<file path="config.mk">
export PLATFORM = ihp-sg13g2
export DESIGN_NAME = serial_shift_engine
export DESIGN_NICKNAME = d
export VERILOG_FILES = /design/src/rtl/serial_shift_engine.sv
export SDC_FILE = /design/constraint.sdc
export NUM_CORES = 1
export LEC_CHECK = 0
export ABC_AREA = 1
export BUFFER_PORTS_ARGS = -buffer_cell sg13g2_buf_2
export CAP_MARGIN = 0
export CORE_AREA = 20 20 83 86
export DETAILED_ROUTE_END_ITERATION = 8
export DIE_AREA = 0 0 103 106
export GPL_TIMING_DRIVEN = 0
export HOLD_SLACK_MARGIN = 0.06
export PLACE_DENSITY = 0.61
export SYNTH_ARGS = -nofsm -noshare
export SYNTH_HDL_FRONTEND = slang
export SYNTH_SLANG_ARGS = --single-unit
</file>
<file path="constraint.sdc">
create_clock -name clk -period 1.14 [get_ports clk]
set_input_delay 0.057 -clock clk [delete_from_list [all_inputs] [get_ports clk]]
set_output_delay 0.057 -clock clk [all_outputs]
set_load 0.02 [all_outputs]
</file>
<file path="src/rtl/serial_shift_engine.sv">
`default_nettype none
// ============================================================================
//  Module      : serial_shift_engine
//  Description : Bit-serial transmit/receive engine. It gates a downstream
//                clock divider, samples its divided clock in the system clock
//                domain and shifts a parallel word out on sdo, one bit per
//                serial period. Optional receive capture of sdi is enabled by
//                defining SERIAL_SHIFT_ENGINE_RX_EN.
//  Revision    : 1.0 - initial release
// ============================================================================
module serial_shift_engine #(
    parameter int   DATA_WIDTH = 8,
    parameter logic IDLE_STATE = 1'b0,
    parameter logic MSB_FIRST  = 1'b1
) (
    input  logic                  clk,
    input  logic                  rst,
    input  logic                  tx_valid,
    output logic                  tx_ready,
    input  logic [DATA_WIDTH-1:0] tx_data,
    output logic                  divider_enable,
    input  logic                  sclk_in,
    output logic                  sdo,
    input  logic                  sdi,
    output logic [DATA_WIDTH-1:0] rx_data,
    output logic                  rx_valid,
    output logic                  busy,
    output logic                  done
);

    localparam int         c_CNT_W    = $clog2(DATA_WIDTH + 1);
    localparam logic [1:0] c_ST_IDLE  = 2'd0;
    localparam logic [1:0] c_ST_SHIFT = 2'd1;
    localparam logic [1:0] c_ST_DONE  = 2'd2;

    logic [1:0]            r_state;
    logic [1:0]            w_next_state;
    logic                  r_sclk_q;
    logic                  w_lead;
    logic                  w_trail;
    logic                  w_accept;
    logic                  w_last_trail;
    logic [c_CNT_W-1:0]    r_count;
    logic [DATA_WIDTH-1:0] r_tx_shift;
    logic [DATA_WIDTH-1:0] w_tx_shifted;
    logic                  w_next_bit;
    logic                  r_sdo;

    // Edge classification against the registered copy of the serial clock
    always_comb begin
        w_lead       = (sclk_in != r_sclk_q) && (sclk_in != IDLE_STATE);
        w_trail      = (sclk_in != r_sclk_q) && (sclk_in == IDLE_STATE);
        w_accept     = (r_state == c_ST_IDLE) && tx_valid;
        w_last_trail = (r_state == c_ST_SHIFT) && w_trail && (r_count == c_CNT_W'(1));
        // Shift operators keep this valid for a one-bit word
        w_tx_shifted = MSB_FIRST ? (r_tx_shift << 1) : (r_tx_shift >> 1);
        w_next_bit   = MSB_FIRST ? w_tx_shifted[DATA_WIDTH-1] : w_tx_shifted[0];
    end

    // Serial clock sampling register
    always_ff @(posedge clk or posedge rst) begin
        if (rst) begin
            r_sclk_q <= IDLE_STATE;
        end else begin
            r_sclk_q <= sclk_in;
        end
    end

    // State register
    always_ff @(posedge clk or posedge rst) begin
        if (rst) begin
            r_state <= c_ST_IDLE;
        end else begin
            r_state <= w_next_state;
        end
    end

    // Next-state logic
    always_comb begin
        w_next_state = r_state;
        case (r_state)
            c_ST_IDLE:  if (tx_valid) w_next_state = c_ST_SHIFT;
            c_ST_SHIFT: if (w_last_trail) w_next_state = c_ST_DONE;
            c_ST_DONE:  w_next_state = c_ST_IDLE;
            default:    w_next_state = c_ST_IDLE;
        endcase
    end

    // State-decoded outputs
    always_comb begin
        tx_ready       = 1'b0;
        divider_enable = 1'b0;
        busy           = 1'b0;
        done           = 1'b0;
        rx_valid       = 1'b0;
        case (r_state)
            c_ST_IDLE: begin
                tx_ready = 1'b1;
            end
            c_ST_SHIFT: begin
                divider_enable = 1'b1;
                busy           = 1'b1;
            end
            c_ST_DONE: begin
                busy = 1'b1;
                done = 1'b1;
`ifdef SERIAL_SHIFT_ENGINE_RX_EN
                rx_valid = 1'b1;
`endif
            end
            default: ;
        endcase
    end

    // Transmit shift register, bit counter and sdo; sdo holds between frames
    always_ff @(posedge clk or posedge rst) begin
        if (rst) begin
            r_tx_shift <= '0;
            r_count    <= '0;
            r_sdo      <= 1'b0;
        end else if (w_accept) begin
            r_tx_shift <= tx_data;
            r_count    <= c_CNT_W'(DATA_WIDTH);
            r_sdo      <= MSB_FIRST ? tx_data[DATA_WIDTH-1] : tx_data[0];
        end else if ((r_state == c_ST_SHIFT) && w_trail) begin
            r_count <= r_count - 1'b1;
            if (r_count > c_CNT_W'(1)) begin
                r_tx_shift <= w_tx_shifted;
                r_sdo      <= w_next_bit;
            end
        end
    end

    assign sdo = r_sdo;

`ifdef SERIAL_SHIFT_ENGINE_RX_EN
    logic [DATA_WIDTH-1:0] r_rx_shift;
    logic [DATA_WIDTH-1:0] r_rx_data;
    logic [DATA_WIDTH:0]   w_rx_ext;
    logic [DATA_WIDTH-1:0] w_rx_shifted;

    // Receive shift in the same bit order as transmit
    always_comb begin
        w_rx_ext     = MSB_FIRST ? {r_rx_shift, sdi} : {sdi, r_rx_shift};
        w_rx_shifted = MSB_FIRST ? w_rx_ext[DATA_WIDTH-1:0] : w_rx_ext[DATA_WIDTH:1];
    end

    // Capture sdi on leading edges; publish the word as DONE is entered
    always_ff @(posedge clk or posedge rst) begin
        if (rst) begin
            r_rx_shift <= '0;
            r_rx_data  <= '0;
        end else begin
            if ((r_state == c_ST_SHIFT) && w_lead) begin
                r_rx_shift <= w_rx_shifted;
            end
            if (w_last_trail) begin
                r_rx_data <= r_rx_shift;
            end
        end
    end

    assign rx_data = r_rx_data;
`else
    logic w_unused;
    assign w_unused = ^{sdi, w_lead};
    assign rx_data  = '0;
`endif

endmodule
`default_nettype wire
</file>
==> impl_results.md, run 1 <==
* Outcome: completed
* Sum Neg Setup Slack at 0 ns
* Design area at 1853 um^2
* Kind of critical path: primary input to register
* Clk root buf: buf_2
* Core Rows at 16
* Non-filler cells, final at 152
* Min Tclk post-route at 1.034 ns
* Cell Pwr Density at 921.8 nW/um^2
* Initial antenna violation count at 0
* ANT cells at 0
* TritonRoute pass-1 iters at 3
* Rel. slew slack at 0.9007
* Residual DRC count at 0
* Clock Latency Late Sink at 0.18 ns
* DP Worst Slack at -0.01312 ns
* GRT Metal4 Usage at 0
* CP Capture Type: register
* GRT busiest layer: Metal2
* Cells on worst reg2reg path at 7
* Die Ht at 106 um
* Clock transition at the registers of the reported paths at 0.05 ns
* Final worst-path cycle share at 0.9074
* Final Setup Violations at 0
* Maximum number of pins on one net before global-route repair at 9
* Initial DRC Count at 24
* Max-fanout violation count at 0
* DR WL/cell at 19.56 um
* Final Hold Viols at 0
* Final ANT Viol Nets at 0
* Max-cap viol count at 0
* Fin Hold WS at 0.1180 ns
* H-Tree Depth at 2
* Initial Utilization at 0.4019
* Synth area leader: dfrbpq_1
* Die X at 103 um
* Yosys cell types at 16
* Nets@finish at 166
* Synthesized area at 1517 um^2
* DR vias at 731
* Clock skew at 0.006485 ns
* CTS tree: built
* Vias in the first global route at 786
* CTS max path bufs at 2
* Worst setup SP type: primary input
* CORE AREA at 3774 um^2
* R2R Setup Slk at 0.14 ns
* RePlAce Congestion at 0.5004
* Worst hold path class: primary input to register
* Share of cells above drive strength 1 at 0.2105
* Placed insts at 144
* Post-CTS setup buffer count at 0
* Worst-margin pin slew at 0.2490 ns
* Worst setup slack after layout at 0.1056 ns
* Fin. max-slew vios at 0
* Die area at 10,920 um^2
* #FFs+latches synth at 15
* Maximum clock frequency at 0.9667 GHz
* Largest cells by area after synthesis: dfrbpq_1 (48%), nand2_1 (23%), nand3_1 (7.2%)
* GRT Resource Usage Total at 0.04239
* Tap cells at 0
* Total wire length at 2973 um
* CP Data Arrival Time at 1.10 ns
* Post-synthesis cell count at 114
* Global Route Metal2 Usage at 0.1076
* Clock buffer count from CTS at 5
* Synth Warn # at 1
* Hold path depth at 5
* P_leak at 120.1 nW
* Core Util, Final at 0.4909
* Fillers at 260
* Metal3 Usage GRT at 0.06781
* Worst Path Max Fanout at 8
* Worst VDD drop at 5.749 mV
* I/O Buffers at 16
* I/O pin count at 27
* CTS Sinks at 15
* Post-synthesis sequential area ratio at 0.4844
* Dpl hpwl at 2334 um
* DP Area at 1764 um^2
* First-pass GRT wire length at 4903 um
* Remaining Overflow, GRT at 0
* Avg Inst Size Synth at 13.31 um^2
* Unrepaired setup endpoints after global routing: no
* Number of vias per cell at 4.809
* Total power at 1.708 mW
* Synth-to-Final Area Change at 22.13%
* Critical Path RT at 1.21 ns
* Yosys top cell area share at 0.4844
==> state kept, by name (all words and copies together) (netlist names) <==
| signal | cells |
|---|---|
| r_tx_shift | 7 |
| sdo | 1 |
| r_count | 4 |
| r_state | 2 |
| r_sclk_q | 1 |
==> layout by cell type (no fill, tap or decap), types with 2 or more instances in the layout <==
| cell | netlist | layout |
|---|---|---|
| buf_1 | 9 | 12 |
| nand2_2 | 4 | 4 |
| nand2_1 | 48 | 48 |
| nor2b_1 | 2 | 2 |
| nand3_1 | 12 | 12 |
| dfrbpq_1 | 15 | 15 |
| nor2_1 | 8 | 8 |
| tielo | 1 | 9 |
| inv_1 | 7 | 8 |
| nand2b_1 | 2 | 2 |
| dlygate4sd3_1 | 0 | 2 |
| buf_2 | 0 | 24 |
==> Yosys cell counts <==
master / n
a21oi_1: 1
buf_1: 9
buf_4: 1
dfrbpq_1: 15
inv_1: 7
inv_4: 1
nand2_1: 48
nand2_2: 4
nand2b_1: 2
nand3_1: 12
nor2_1: 8
nor2_2: 1
nor2b_1: 2
nor3_2: 1
tielo: 1
xor2_1: 1
==> worst paths after layout <==
kind | start | endpoint
worst max-delay path | sclk_in | r_tx_shift[3]$_DFFE_PP0P_
worst min-delay path | tx_data[6] | r_tx_shift[6]$_DFFE_PP0P_
worst max register to register | r_state[1]$_DFFE_PP0P_ | r_tx_shift[3]$_DFFE_PP0P_
worst min register to register | r_count[3]$_DFFE_PP0P_ | r_count[3]$_DFFE_PP0P_
max in group asynchronous | rst | r_count[0]$_DFFE_PP0P_
min in group asynchronous | rst | r_tx_shift[0]$_DFFE_PP0P_
==> repair_timing <==
item	4_1_cts	5_1_grt
hold endpoints to repair	2	0
resized for setup	1	2
endpoints found under the setup margin	7	9
hold buffers	2	0
==> kinds of logic after synthesis <==
logic type,share of synthesized area
AO/OA/AOI/OAI,0.005981
XOR/XNOR,0.009569
buffers and inverters,0.08493
flip-flops,0.4844
other,0.004785
AND/OR/NAND/NOR,0.4103
==> metal layers <==
layer | routed length, um | vias to the layer above
Metal1 | - | 419
Metal2 | 1641 | 312
Metal3 | 1332 | 0
Metal4 | 0 | 0
Metal5 | 0 | -
==> worst max-delay path, cell delays in order <==
cell	delay [ns]
dlygate4sd3_1	0.36
buf_2	0.08
inv_1	0.03
nand2_1	0.06
nor2_2	0.12
nand2_2	0.08
buf_2	0.13
nand2_2	0.09
nand2_1	0.06
nand2_1	0.04
==> layout make-up <==
class | instances | area (um^2) | share of cell area
Multi-Input combinational cell | 80 | 645.9 | 0.3487
Clock inverter | 1 | 5.443 | 0.002938
Timing Repair Buffer | 24 | 226.8 | 0.1224
Sequential cell | 15 | 734.8 | 0.3967
Clock buffer | 5 | 45.36 | 0.02449
Inverter | 8 | 48.99 | 0.02644
Buffer | 10 | 79.83 | 0.04310
Tie cell | 9 | 65.32 | 0.03526
==> where the power goes <==
group | total, mW | switching, mW | internal, mW
sequential | 1.02 | 0.0714 | 0.945
combinational | 0.480 | 0.276 | 0.204
clock | 0.212 | 0.122 | 0.0894
(Power assumes the default switching activity.)
==> run 2: changes to the inputs <==
CELL_PAD_IN_SITES_DETAIL_PLACEMENT = 1   (was unset)
CELL_PAD_IN_SITES_GLOBAL_PLACEMENT = 2   (was unset)
CORE_AREA = unset   (was 20 20 83 86)
CORE_MARGIN = 20   (was unset)
CORE_UTILIZATION = 33   (was unset)
DIE_AREA = unset   (was 0 0 103 106)
PLACE_DENSITY = 0.83   (was 0.61)
==> impl_results.md, run 2 (same netlist as run 1, synthesis figures left out) <==
* Outcome: completed
* Residual DRC count at 0
* Rel. slew slack at 0.9087
* Number of vias per cell at 4.849
* Routed length on Metal4 at 10 um
* DR WL/cell at 20.92 um
* Worst VDD drop at 5.494 mV
* CP Data Arrival Time at 1.10 ns
* Final Setup Violations at 0
* Sum Neg Setup Slack at 0 ns
* Worst setup SP type: primary input
* Die area at 11,620 um^2
* Worst hold path class: primary input to register
* Total power at 1.715 mW
* H-Tree Depth at 2
* Worst-margin pin slew at 0.2288 ns
* Tap cells at 0
* Fin Hold WS at 0.1164 ns
* Clock skew at 0.005601 ns
* ANT cells at 0
* Worst setup slack after layout at 0.09852 ns
* Maximum number of pins on one net before global-route repair at 9
* Clock transition at the registers of the reported paths at 0.05 ns
* Total length of routed Metal3 wires at 1432 um
* Most frequent cells in the layout: nand2_1 (48), buf_2 (24), dfrbpq_1 (13), nand3_1 (12), buf_1 (12)
* Max-fanout violation count at 0
* I/O Buffers at 16
* CTS Sinks at 15
* Share of cells above drive strength 1 at 0.2237
* CORE AREA at 4318 um^2
* Reg with most FFs: r_tx_shift
* Synth-to-Final Area Change at 22.37%
* Vias in the first global route at 830
* Kind of critical path: primary input to register
* Fin. max-slew vios at 0
* Min Tclk post-route at 1.041 ns
* Die X at 107.8 um
* Max-cap viol count at 0
* GRT Resource Usage Total at 0.04262
* Largest register FFs at 7
* Initial DRC Count at 19
* CP Capture Type: register
* P_leak at 146.0 nW
* TritonRoute pass-1 iters at 2
* Die Ht at 107.8 um
* Critical Path RT at 1.20 ns
* Clk root buf: buf_2
* Final Hold Viols at 0
* WL Metal2 at 1738 um
* Initial Utilization at 0.3513
* Nets@finish at 166
* Remaining Overflow, GRT at 0
* RePlAce Congestion at 0.5044
* Regs by FF count: r_tx_shift: 7 flops, r_count: 4 flops, r_state: 2 flops
* CTS tree: built
* Clock buffer count from CTS at 5
* Core Rows at 17
* Unrepaired setup endpoints after global routing: no
* Initial antenna violation count at 0
* Post-CTS setup buffer count at 0
* Dpl hpwl at 2576 um
* Total wire length at 3180 um
* CTS max path bufs at 2
* Clock Latency Late Sink at 0.18 ns
* First-pass GRT wire length at 5140 um
* Maximum clock frequency at 0.9602 GHz
* Core Util, Final at 0.4298
* Cell Pwr Density at 923.7 nW/um^2
* DP Worst Slack at -0.03390 ns
* Final ANT Viol Nets at 0
* Most common cell after layout, fill and taps aside: nand2_1
* I/O pin count at 27
* DR vias at 737
* Final worst-path cycle share at 0.9136
* Worst Path Max Fanout at 8
run 2: cell count changes in the layout (fill, tap and decap cells not counted):
cell	delta
dfrbpq_1	-2
dfrbpq_2	+2
run 2: worst paths after layout:
path,from,end,slack (ns),cells past startpoint
worst max-delay path,sclk_in,sdo$_DFFE_PP0P_,0.1,10
worst min-delay path,tx_data[3],r_tx_shift[3]$_DFFE_PP0P_,0.12,5
worst max register to register,r_state[0]$_DFFE_PP0P_,sdo$_DFFE_PP0P_,0.15,7
worst min register to register,r_tx_shift[6]$_DFFE_PP0P_,r_tx_shift[6]$_DFFE_PP0P_,0.30,2
max in group asynchronous,rst,r_state[1]$_DFFE_PP0P_,0.76,3
min in group asynchronous,rst,r_tx_shift[2]$_DFFE_PP0P_,0.33,3
run 2: through the flow:
stage / instance area [um^2] / std cells
2_1_floorplan: 1575 / 122
3_3_place_gp: 1720 / 138
3_5_place_dp: 1764 / 144
4_1_cts: 1849 / 152
5_1_grt: 1856 / 152
6_report: 1856 / 152
run 2: critical path, cell delays in order:
cell and delay (ns):
dlygate4sd3_1 0.36, buf_2 0.08, inv_1 0.03, nand2_1 0.06, nor2_2 0.12, nand2_2 0.07, buf_2 0.13, nand2_2 0.10
nand2_1 0.06, nand2_1 0.04
run 2: metal layers:
metal | GRT usage | up-vias | part of all wire
Metal4 | 0 | 0 | 0.0031
Metal5 | 0 | - | 0
Metal3 | 0.06671 | 4 | 0.45
Metal1 | - | 419 | -
Metal2 | 0.1091 | 314 | 0.55
run 2: power breakdown:
group / internal (mW) / switching [mW] / total, mW
clock network: 0.0893 / 0.119 / 0.208
registers: 0.948 / 0.0706 / 1.02
logic: 0.204 / 0.283 / 0.488
total: 1.24 / 0.473 / 1.71
run 2: timing repair:
item                       in CTS  in global routing
setup endpoints to repair       7                  9
hold buffers                    2                  0
gates resized for setup         1                  4
hold endpoints to repair        2                  0
run 2: area by class of cell:
cell class | instances | area, um^2
Inverter | 8 | 48.99
Clock inverter | 1 | 5.443
Buffer | 10 | 79.83
Fill cell | 335 | 2462
Tie cell | 9 | 65.32
Sequential cell | 15 | 738.5
Timing Repair Buffer | 24 | 226.8
Multi-Input combinational cell | 80 | 645.9
Clock buffer | 5 | 45.36
